## config.mk

```make
export PLATFORM = ihp-sg13g2
export DESIGN_NAME = axi4s_lfsr_arb
export DESIGN_NICKNAME = d
export VERILOG_FILES = /design/src/rtl/lfsr_pkg.sv /design/src/rtl/lfsr_galois.sv /design/src/rtl/axi4s_lfsr_arb.sv
export SDC_FILE = /design/constraint.sdc
export NUM_CORES = 1
export LEC_CHECK = 0
export BUFFER_PORTS_ARGS = -buffer_cell sg13g2_buf_2
export CORE_ASPECT_RATIO = 1.2
export CORE_MARGIN = 24
export CORE_UTILIZATION = 30
export DETAILED_ROUTE_END_ITERATION = 10
export GPL_TIMING_DRIVEN = 0
export SLEW_MARGIN = 15
export SYNTH_ARGS = -nofsm -noshare
export SYNTH_HDL_FRONTEND = slang
export SYNTH_HIERARCHICAL = 1
export SYNTH_SLANG_ARGS = --single-unit
```

## constraint.sdc

```tcl
create_clock -name aclk -period 2 [get_ports aclk]
set_clock_uncertainty 0.1 [all_clocks]
set_input_delay 0.2 -clock aclk [delete_from_list [all_inputs] [get_ports aclk]]
set_output_delay 0.2 -clock aclk [all_outputs]
set_load 0.03 [all_outputs]
```

## src/rtl/lfsr_pkg.sv

```systemverilog
// lfsr_pkg: maximal-length Galois feedback masks (right-shift form) and the
// arbiter state type shared by the LFSR arbiter block.
package lfsr_pkg;

  // Bit k set means tap x^(k+1). State shifts right and the mask is applied
  // when the bit shifted out is 1.
  localparam logic [3:0]  POLY_MAX_4  = 4'hC;     // x^4+x^3+1
  localparam logic [7:0]  POLY_MAX_8  = 8'hB8;    // x^8+x^6+x^5+x^4+1
  localparam logic [15:0] POLY_MAX_16 = 16'hB400; // x^16+x^14+x^13+x^11+1

  typedef enum logic [0:0] {
    IDLE   = 1'b0,
    LOCKED = 1'b1
  } arb_state_t;

endpackage

```

## src/rtl/lfsr_galois.sv

```systemverilog
// lfsr_galois: combinational Galois LFSR step. The caller owns the state
// register; this block only computes the successor state and the output word
// taken from the current state.
module lfsr_galois
  import lfsr_pkg::*;
#(
  parameter int                DEGREE       = 16,
  parameter logic [DEGREE-1:0] POLYNOMIAL   = DEGREE'(POLY_MAX_16),
  parameter int                OUTPUT_WIDTH = 8
) (
  input  logic [DEGREE-1:0]       state,
  output logic [DEGREE-1:0]       next_state,
  output logic [OUTPUT_WIDTH-1:0] data
);

  assign next_state = (state >> 1) ^ (state[0] ? POLYNOMIAL : '0);

  // Output word is the low end of the current state; zero-extended when the
  // requested word is wider than the register.
  generate
    if (OUTPUT_WIDTH <= DEGREE) begin : g_narrow
      assign data = state[OUTPUT_WIDTH-1:0];
    end else begin : g_wide
      assign data = {{(OUTPUT_WIDTH-DEGREE){1'b0}}, state};
    end
  endgenerate

endmodule

```

## src/rtl/axi4s_lfsr_arb.sv

```systemverilog
// axi4s_lfsr_arb: N_SRC AXI4-Stream requesters share one LFSR core with
// packet-granular round-robin arbitration. Each packet restarts the LFSR at
// SEED. One output register stage, one-cycle latency, full throughput inside
// a packet and a one-cycle arbitration bubble between packets.
//
// Build option: define AXI4S_LFSR_ARB_SCRAMBLE_EN to XOR the LFSR word onto the
// source payload (scrambler). Without it the block is a generator and the
// source payload is ignored; handshaking is identical in both builds.
module axi4s_lfsr_arb
  import lfsr_pkg::*;
#(
  parameter int                     N_SRC       = 4,
  parameter int                     TDATA_WIDTH = 8,
  parameter int                     POLY_DEGREE = 16,
  parameter logic [POLY_DEGREE-1:0] POLYNOMIAL  = POLY_DEGREE'(POLY_MAX_16),
  parameter logic [POLY_DEGREE-1:0] SEED        = POLY_DEGREE'(1),
  localparam int                    IDW         = (N_SRC > 1) ? $clog2(N_SRC) : 1
) (
  input  logic                         aclk,
  input  logic                         aresetn,
  input  logic [N_SRC-1:0]             target_tvalid,
  output logic [N_SRC-1:0]             target_tready,
  input  logic [N_SRC-1:0]             target_tlast,
  input  logic [N_SRC*TDATA_WIDTH-1:0] target_tdata,
  output logic                         initiator_tvalid,
  input  logic                         initiator_tready,
  output logic                         initiator_tlast,
  output logic [TDATA_WIDTH-1:0]       initiator_tdata,
  output logic [IDW-1:0]               initiator_tid
);

  arb_state_t             state_q;
  logic [IDW-1:0]         grant_q;
  logic [IDW-1:0]         last_grant_q;
  logic [POLY_DEGREE-1:0] lfsr_q;
  logic [POLY_DEGREE-1:0] lfsr_next;
  logic [TDATA_WIDTH-1:0] lfsr_data;

  logic                   out_valid_q;
  logic                   out_last_q;
  logic [TDATA_WIDTH-1:0] out_data_q;
  logic [TDATA_WIDTH-1:0] out_data_d;
  logic [IDW-1:0]         out_tid_q;

  logic                   can_accept;
  logic                   accept;
  logic                   src_valid;
  logic                   src_last;
  logic [TDATA_WIDTH-1:0] src_data;
  logic                   rr_found;
  logic [IDW-1:0]         rr_sel;

  lfsr_galois #(
    .DEGREE       (POLY_DEGREE),
    .POLYNOMIAL   (POLYNOMIAL),
    .OUTPUT_WIDTH (TDATA_WIDTH)
  ) u_lfsr (
    .state      (lfsr_q),
    .next_state (lfsr_next),
    .data       (lfsr_data)
  );

  // The output register can take a new beat when empty or draining this cycle.
  assign can_accept = !out_valid_q || initiator_tready;
  assign accept     = (state_q == LOCKED) && src_valid && can_accept;

  // Select the granted source's handshake and payload.
  always_comb begin
    src_valid = 1'b0;
    src_last  = 1'b0;
    src_data  = '0;
    for (int i = 0; i < N_SRC; i++) begin
      if (grant_q == IDW'(i)) begin
        src_valid = target_tvalid[i];
        src_last  = target_tlast[i];
        src_data  = target_tdata[i*TDATA_WIDTH +: TDATA_WIDTH];
      end
    end
  end

  // Round-robin search: first valid source at or after last_grant+1, wrapping.
  always_comb begin
    rr_found = 1'b0;
    rr_sel   = last_grant_q;
    for (int k = 1; k <= N_SRC; k++) begin
      if (!rr_found && target_tvalid[(int'(last_grant_q) + k) % N_SRC]) begin
        rr_found = 1'b1;
        rr_sel   = IDW'((int'(last_grant_q) + k) % N_SRC);
      end
    end
  end

  // Only the locked source ever sees tready; everything is quiet in reset.
  always_comb begin
    target_tready = '0;
    for (int i = 0; i < N_SRC; i++) begin
      if (aresetn && (state_q == LOCKED) && can_accept && (grant_q == IDW'(i))) begin
        target_tready[i] = 1'b1;
      end
    end
  end

`ifdef AXI4S_LFSR_ARB_SCRAMBLE_EN
  assign out_data_d = src_data ^ lfsr_data;
`else
  logic unused_src_data;
  assign unused_src_data = ^src_data;
  assign out_data_d      = lfsr_data;
`endif

  // Arbitration FSM, LFSR state and output register.
  always_ff @(posedge aclk) begin
    if (!aresetn) begin
      state_q      <= IDLE;
      grant_q      <= '0;
      last_grant_q <= IDW'(N_SRC - 1);
      lfsr_q       <= SEED;
      out_valid_q  <= 1'b0;
      out_last_q   <= 1'b0;
      out_data_q   <= '0;
      out_tid_q    <= '0;
    end else begin
      if (out_valid_q && initiator_tready) begin
        out_valid_q <= 1'b0;
      end
      case (state_q)
        IDLE: begin
          if (rr_found) begin
            grant_q <= rr_sel;
            lfsr_q  <= SEED;
            state_q <= LOCKED;
          end
        end
        LOCKED: begin
          if (accept) begin
            out_valid_q <= 1'b1;
            out_data_q  <= out_data_d;
            out_last_q  <= src_last;
            out_tid_q   <= grant_q;
            lfsr_q      <= lfsr_next;
            if (src_last) begin
              state_q      <= IDLE;
              last_grant_q <= grant_q;
            end
          end
        end
        default: state_q <= IDLE;
      endcase
    end
  end

  assign initiator_tvalid = out_valid_q;
  assign initiator_tlast  = out_last_q;
  assign initiator_tdata  = out_data_q;
  assign initiator_tid    = out_tid_q;

endmodule

```

==> impl_results.rst, run 1 <==
.. list-table::
   :header-rows: 1

   * - Metric
     - Value
   * - Outcome
     - complete, no violations
   * - Routed via count
     - 1,442
   * - Count of final setup violators
     - 0
   * - Class of the worst hold path
     - in -> reg
   * - Maximum vdd drop
     - 0.00228 V
   * - Routing usage on Metal4
     - 0%
   * - Total half-perimeter wirelength after legalization and detailed placement
     - 4550 um
   * - Number of nets in the final layout
     - 325
   * - Setup repair after global routing missed its margin
     - false
   * - Aggregate global routing overflow
     - 0
   * - Post-Synthesis Mean Instance Area
     - 16.8 sq um
   * - Area Growth Syn to Fin
     - 21.1%
   * - Drt first-iter violations
     - 62
   * - Die Footprint
     - 23,800 sq um
   * - Final period utilization
     - between 80% and 90%
   * - Most common cell after layout, fill and taps aside
     - sg13g2_buf_1
   * - Number of different library cells in the post-synthesis netlist
     - 28
   * - Maximum number of pins on one net before global-route repair
     - 9
   * - TritonCTS clock tree
     - built
   * - Clock latency on the worst-skew pair
     - ~0.23 ns
   * - Clock tree sinks
     - 33
   * - Port Buf Inserts
     - 25
   * - Core area
     - between 10,000 and 15,000 sq um
   * - Routed wirelength normalized by instance count
     - between 20 and 25 um
   * - Total inserted antenna cells
     - 0
   * - Die extent in x
     - 145 um
   * - Via/cell ratio
     - between 5 and 6
   * - Number of well-tap cells placed
     - 0
   * - Routability congestion estimate
     - ~0.48
   * - Count of boundary I/O pins
     - between 50 and 60
   * - Resized Gates After CTS
     - 0
   * - Count of mapped cells out of synthesis
     - just over 200
   * - Cells taking the most area after synthesis
     - sg13g2_dfrbpq_1 (48%), sg13g2_a21oi_1 (8.0%), sg13g2_nand2_2 (6.4%)
   * - Die Y-Extent
     - 164 um
   * - Hold buffer count at cts
     - 0
   * - Power density over the cells
     - 362 nW/um^2
   * - Total leakage power
     - ~450 nW
   * - Worst slack on hold paths
     - 0.102 ns
   * - Startpoint type of the worst setup path
     - flip-flop
   * - Busiest layer in global routing
     - Metal2
   * - Metal2 Usage GRT
     - a little over a tenth
   * - Maxcap violations
     - 0
   * - Number of H-tree branching levels
     - 3
   * - CTS Buf Count
     - 9
   * - Final Hold Fails
     - 0
   * - Setup TNS after final layout
     - 0 ns
   * - Cell type contributing the most total cell area after synthesis
     - sg13g2_dfrbpq_1
   * - Setup fix buffers added after clock tree synthesis
     - 0
   * - Total Routing Usage GR
     - around 3.6%
   * - Routed Metal4 length
     - 84 um
   * - Arrival time at the worst endpoint
     - between 1.5 and 2 ns
   * - Number of storage elements in the synthesis netlist
     - 33
   * - Post-Route WL
     - 5800 um
   * - Metal3 layer wire length in the routed design
     - 2140 um
   * - Number of optimization iterations in the first detailed-route pass
     - 4
   * - Cell area after synthesis
     - about 3400 sq um
   * - Antenna violations before repair
     - 0
   * - CTS root buffer
     - sg13g2_buf_4
   * - Cell row count
     - 30
   * - Pins Over Slew Limit
     - 0
   * - Metal3 Resource Use GR
     - under 10%
   * - Number of nets with antenna violations after routing
     - 0
   * - Critical path capture point type
     - flip-flop
   * - First-pass GRT wire length
     - 9480 um
   * - Worst-path clk slew
     - roughly 0.04 ns
   * - Achievable frequency
     - 608 MHz
   * - Number of warnings printed during yosys synthesis
     - 4
   * - Leading cell types in the layout, fill and taps excluded
     - sg13g2_buf_1 (35), sg13g2_dfrbpq_1 (33), sg13g2_tiehi (33), sg13g2_a21oi_1 (30), sg13g2_buf_2 (27)
   * - Required time worst endpoint
     - 2.00 ns
   * - Fraction of layout instances using a drive strength above 1
     - a little under a quarter
   * - Worst slew slack as a fraction of its limit
     - 88.8%
   * - Number of global-route vias before repair
     - 1,515
   * - Maximum fanout count along the critical path
     - 8
   * - Maximum clock insertion buffer count
     - 2
   * - Area share of the leading cell type in the synthesized netlist
     - 47.7%
   * - Metal2 routed wirelength after detailed routing
     - 3580 um
   * - Detailed-route DRC error count
     - 0
   * - Effective utilization at floorplan
     - 30.8%
   * - Slew of the pin with the lowest slew margin
     - around 0.28 ns
   * - Number of max-fanout violations in the final report
     - 0
   * - Share of the yosys chip area belonging to registers
     - 47.7%
   * - Min Clock Period, post-route
     - 1.64 ns
   * - Kind of critical path
     - reg -> reg
-- kinds of logic (layout without fill, tap and decap cells) --
kind of cell | count (synthesis) | count (layout) | share of synthesized area, %
other cells | 1 | 33 | 0.214
compound gates | 42 | 42 | 11.9
flops | 33 | 33 | 47.7
mux | 5 | 5 | 3.27
simple gates | 80 | 80 | 22.1
xor+xnor | 3 | 3 | 1.29
buf+inv | 38 | 91 | 13.4
-- state kept, by name, summed over array words and instances (netlist names) --
name	cells
last_grant_q	2
lfsr_q	16
initiator_tlast	1
initiator_tid	2
initiator_tdata	8
grant_q	2
initiator_tvalid	1
state_q	1
-- worst max-delay path: stages (launching register included) --
cell and delay [ns]:
sg13g2_dfrbpq_1 0.27, sg13g2_mux4_1 0.15, sg13g2_and3_1 0.15, sg13g2_buf_8 0.08
sg13g2_buf_1 0.24, sg13g2_buf_16 0.15, sg13g2_buf_1 0.22, sg13g2_nand2_2 0.09
sg13g2_a21oi_1 0.07
-- synth_stat cells --
| cell type | instances |
|---|---|
| sg13g2_dfrbpq_1 | 33 |
| sg13g2_a21oi_1 | 30 |
| sg13g2_buf_1 | 23 |
| sg13g2_nand2_1 | 20 |
| sg13g2_nand2_2 | 20 |
| sg13g2_nand3_1 | 17 |
| sg13g2_buf_8 | 6 |
| sg13g2_nand2b_1 | 6 |
| sg13g2_o21ai_1 | 6 |
| sg13g2_nor3_1 | 5 |
| sg13g2_inv_1 | 4 |
| sg13g2_mux2_1 | 4 |
| sg13g2_nor2_1 | 4 |
| sg13g2_a21o_1 | 3 |
| sg13g2_and3_1 | 3 |
| sg13g2_xor2_1 | 3 |
| sg13g2_a221oi_1 | 2 |
| sg13g2_buf_16 | 2 |
| sg13g2_buf_2 | 2 |
| sg13g2_a22oi_1 | 1 |
| sg13g2_and2_1 | 1 |
| sg13g2_buf_4 | 1 |
| sg13g2_mux4_1 | 1 |
| sg13g2_nor2b_1 | 1 |
| sg13g2_nor3_2 | 1 |
| sg13g2_nor4_2 | 1 |
| sg13g2_or2_1 | 1 |
| sg13g2_tiehi | 1 |
-- where the power goes --
group | switching [W] | internal [W]
registers | 0.0000144 | 0.000918
clock network | 0.000169 | 0.000175
logic | 0.000107 | 0.0000991
total | 0.000291 | 0.00119
-- metal layers --
metal   up-vias  part of all wire, %
Metal5        -                    0
Metal4        0                  1.4
Metal3       13                   37
Metal2      606                   62
Metal1      823                    -
-- path summary, 6_finish.rpt --
kind / startpoint / end / slack [ns] / cells past startpoint
worst max-delay path: grant_q[0] / lfsr_q[10] / 0.36 / 8
worst min-delay path: aresetn / last_grant_q[0] / 0.10 / 3
worst max register to register: grant_q[0] / lfsr_q[10] / 0.36 / 8
worst min register to register: initiator_tdata[1] / initiator_tdata[1] / 0.20 / 2
-- cell type report --
cell class,count,area (sq um)
Clock buffer,9,131
Multi-Input combinational cell,130,1310
Fill cell,726,6890
Timing Repair Buffer,37,314
Sequential cell,33,1620
Inverter,4,21.8
Buffer,34,432
Tie cell,33,240
Clock inverter,7,38.1
-- stage by stage --
step                      util [%]  total power (W)  setup WS, ns  std cells  cell area (sq um)
after floorplan                  -          0.00109         0.875        234               3620
after global placement        35.0          0.00114         0.808        259               3840
after detailed placement      35.8          0.00115         0.255        271               3930
after CTS                     37.3          0.00150         0.330        287               4100
after global routing          37.3          0.00156         0.210        287               4100
final                         37.3          0.00148         0.356        287               4100
Power figures use the tool's default switching activity.
==> inputs of run 2 (changes only) <==
==> constraint.sdc (replaced) <==
create_clock -name aclk -period 1.5 [get_ports aclk]
set_clock_uncertainty 0.1 [all_clocks]
set_input_delay 0.15 -clock aclk [delete_from_list [all_inputs] [get_ports aclk]]
set_output_delay 0.15 -clock aclk [all_outputs]
set_load 0.03 [all_outputs]
==> impl_results.rst, run 2 (synthesized netlist as in run 1, its figures left out) <==
.. list-table::
   :header-rows: 1

   * - Metric
     - Value
   * - Antenna violations before repair
     - 0 (unchanged)
   * - Area Growth Syn to Fin
     - 21.5%
   * - Slew of the pin with the lowest slew margin
     - 0.196 ns (-0.0855 ns)
   * - Pins Over Slew Limit
     - 0 (unchanged)
   * - Endpoint of the most critical register-to-register path
     - lfsr_q[10]
   * - Maxcap violations
     - 0 (unchanged)
   * - Critical R2R Launch
     - grant_q[1]
   * - Cell row count
     - 30 (unchanged)
   * - Required time worst endpoint
     - 1.50 ns (-0.50 ns)
   * - Count of boundary I/O pins
     - 59 (unchanged)
   * - Final period utilization
     - 91.6% (+9.4 points)
   * - Pwr Total
     - 0.00198 W (+34%)
   * - Psw
     - 0.000389 W (+34%)
   * - Buffers plus inverters on the worst setup path
     - 4 (unchanged)
   * - Routed via count
     - 1,445 (+0.21%)
   * - Count of final setup violators
     - 0 (unchanged)
   * - Slowest stage cell on the critical path
     - sg13g2_mux4_1
   * - Routability congestion estimate
     - 0.479 (unchanged)
   * - Register-to-register setup slack
     - 0.13 ns (-0.23 ns)
   * - Startpoint type of the worst setup path
     - flip-flop
   * - Number of global-route vias before repair
     - 1,518 (+0.20%)
   * - Die extent in x
     - 145 um (unchanged)
   * - Die Y-Extent
     - 164 um (unchanged)
   * - Storage cell area
     - 1620 sq um (+0.11%)
   * - Post-layout utilization of the core
     - 37.4% (+0.12 points)
   * - Internal power
     - 0.00159 W (+34%)
   * - Number of H-tree branching levels
     - 3 (unchanged)
   * - First-pass GRT wire length
     - 9500 um (+0.23%)
   * - Worst-path clk slew
     - 0.04 ns (about the same)
   * - CP cell instances
     - mux4_1, and3_1, buf_8, buf_4, buf_16, buf_2, nand2_2, a21oi_1
   * - Maximum vdd drop
     - 0.00329 V (+44%)
   * - Clock tree sinks
     - 33 (unchanged)
   * - Worst slew slack as a fraction of its limit
     - 92.2% (+3.4 points)
   * - Footprint of the multi-input gates
     - 1310 sq um (unchanged)
   * - Worst Hold Path Cells
     - 3 (unchanged)
   * - Number of nets in the final layout
     - 325 (unchanged)
   * - Most common cell after layout, fill and taps aside
     - sg13g2_tiehi
   * - Power density over the cells
     - 482 nW/um^2 (+33%)
   * - Aggregate global routing overflow
     - 0 (unchanged)
   * - CTS root buffer
     - sg13g2_buf_4
   * - Setup TNS after final layout
     - 0 ns (unchanged)
   * - Max reg flops
     - 16 (unchanged)
   * - Maximum clock insertion buffer count
     - 2 (unchanged)
   * - Number of max-fanout violations in the final report
     - 0 (unchanged)
   * - Dominant delay contributor by cell family on the critical path
     - buffers and inverters
   * - Via/cell ratio
     - 5.03 (+0.21%)
   * - Depth of the worst register-to-register path
     - 8 (unchanged)
   * - Fraction of power consumed by sequential logic
     - 62.8% (about the same)
   * - Kind of critical path
     - reg -> reg
   * - CTS Buf Count
     - 9 (unchanged)
   * - Port Buf Inserts
     - 25 (unchanged)
   * - Number of nets with antenna violations after routing
     - 0 (unchanged)
   * - Crit path largest cell delay
     - 0.22 ns (-0.05 ns)
   * - Number of optimization iterations in the first detailed-route pass
     - 4 (unchanged)
   * - Outcome
     - complete, no violations
   * - Maximum fanout count along the critical path
     - 8 (unchanged)
   * - Clock latency on the worst-skew pair
     - 0.23 ns (about the same)
   * - Class of the worst hold path
     - in -> reg
   * - Core area
     - 11,000 sq um (unchanged)
   * - Total inserted antenna cells
     - 0 (unchanged)
   * - Routed wirelength normalized by instance count
     - 20.2 um (-0.22%)
   * - Fraction of layout instances using a drive strength above 1
     - 24.7% (+1.4 points)
   * - Leading cell types in the layout, fill and taps excluded
     - sg13g2_tiehi (33), sg13g2_buf_1 (32), sg13g2_dfrbpq_1 (32), sg13g2_a21oi_1 (30), sg13g2_buf_2 (29)
   * - Clk network pwr share
     - 23.2% (about the same)
   * - Critical path capture point type
     - flip-flop
   * - Setup repair after global routing missed its margin
     - false
   * - Worst min-delay path endpoint
     - last_grant_q[0]
   * - Final Hold Fails
     - 0 (unchanged)
   * - Maximum number of pins on one net before global-route repair
     - 9 (unchanged)
   * - Total leakage power
     - 445 nW (-0.16%)
   * - Total Routing Usage GR
     - 3.64% (+0.0084 points)
   * - Die Footprint
     - 23,800 sq um (unchanged)
   * - TritonCTS clock tree
     - built
   * - Hold wc startpoint
     - aresetn
   * - Switching share of power
     - 19.6% (about the same)
   * - Number of well-tap cells placed
     - 0 (unchanged)
   * - Fillers
     - 728 (+0.28%)
   * - Total instance count after detailed placement
     - 271 (unchanged)
   * - Drt first-iter violations
     - 79 (+27%)
   * - Worst slack on hold paths
     - 0.0513 ns (-0.0503 ns)
   * - Min Clock Period, post-route
     - 1.37 ns (-0.269 ns)
   * - Total half-perimeter wirelength after legalization and detailed placement
     - 4550 um (unchanged)
   * - Achievable frequency
     - 728 MHz (+20%)
   * - Detailed-route DRC error count
     - 0 (unchanged)
   * - Post-Route WL
     - 5790 um (-0.22%)
   * - Number of standard cells in the layout, taps in and fillers out
     - 287 (unchanged)
   * - Largest register by flop count
     - lfsr_q
   * - Arrival time at the worst endpoint
     - 1.37 ns (-0.27 ns)
   * - Fraction of power consumed by combinational cells
     - 14.0% (about the same)
   * - Effective utilization at floorplan
     - 30.8% (unchanged)
==> run 2: changes by cell type in the layout (fill, tap and decap cells not counted) <==
cell / delta
sg13g2_buf_2: +2
sg13g2_buf_4: +1
sg13g2_buf_1: -3
sg13g2_dfrbpq_1: -1
sg13g2_dfrbpq_2: +1
==> run 2: worst max path at each step <==
stage	from	end	slack (ns)	depth (start not counted)
CTS	grant_q[0]	lfsr_q[10]	0.05	8
finish	grant_q[1]	lfsr_q[10]	0.13	8
detailed placement	target_tvalid[3]	lfsr_q[6]	-0.19	9
global placement	target_tvalid[1]	last_grant_q[0]	0.36	7
floorplan	initiator_tvalid	target_tready[0]	0.42	4
global route	grant_q[1]	lfsr_q[6]	0.03	8
==> run 2: cell type report <==
cell class / instances / area share (%)
Sequential cell: 33 / 39.3
Multi-Input combinational cell: 130 / 31.8
Timing Repair Buffer: 37 / 7.90
Clock inverter: 7 / 0.926
Clock buffer: 9 / 3.18
Tie cell: 33 / 5.82
Inverter: 4 / 0.529
Buffer: 34 / 10.5
==> run 2: routing by layer <==
layer   track usage, %  vias to the layer above  routed length (um)
Metal1               -                      826                   -
Metal2            10.6                      604                3580
Metal3            4.78                       15                2120
Metal4               0                        0                  87
Metal5               0                        -                   0
==> run 2: timing repair <==
action                                  CTS  global route
setup buffers                             0             0
hold buffers                              0             0
endpoints found under the setup margin   16            14
gates resized for setup                   3             2
==> run 2: worst register-to-register path, stage by stage (launching register included) <==
cell and delay, ns:
sg13g2_dfrbpq_1 0.19, sg13g2_mux4_1 0.22, sg13g2_and3_1 0.15, sg13g2_buf_8 0.08
sg13g2_buf_4 0.13, sg13g2_buf_16 0.09, sg13g2_buf_2 0.15, sg13g2_nand2_2 0.07
sg13g2_a21oi_1 0.07
==> run 2: metrics by stage <==
step           area [sq um]  setup slack (ns)
6_report               4110             0.126
5_1_grt                4110            0.0350
4_1_cts                4110            0.0505
3_5_place_dp           3930            -0.195
3_3_place_gp           3840             0.358
2_1_floorplan          3620             0.425
==> run 2: power groups by stage <==
| stage | sequential, W | clock [W] | combinational [W] |
|---|---|---|---|
| 4_1_cts | 0.00124 | 0.000479 | 0.000279 |
| 3_5_place_dp | 0.00126 | 0 | 0.000276 |
| 5_1_grt | 0.00125 | 0.000527 | 0.000306 |
| 2_1_floorplan | 0.00126 | 0 | 0.000197 |
| 6_report | 0.00124 | 0.000460 | 0.000278 |
| 3_3_place_gp | 0.00126 | 0 | 0.000261 |
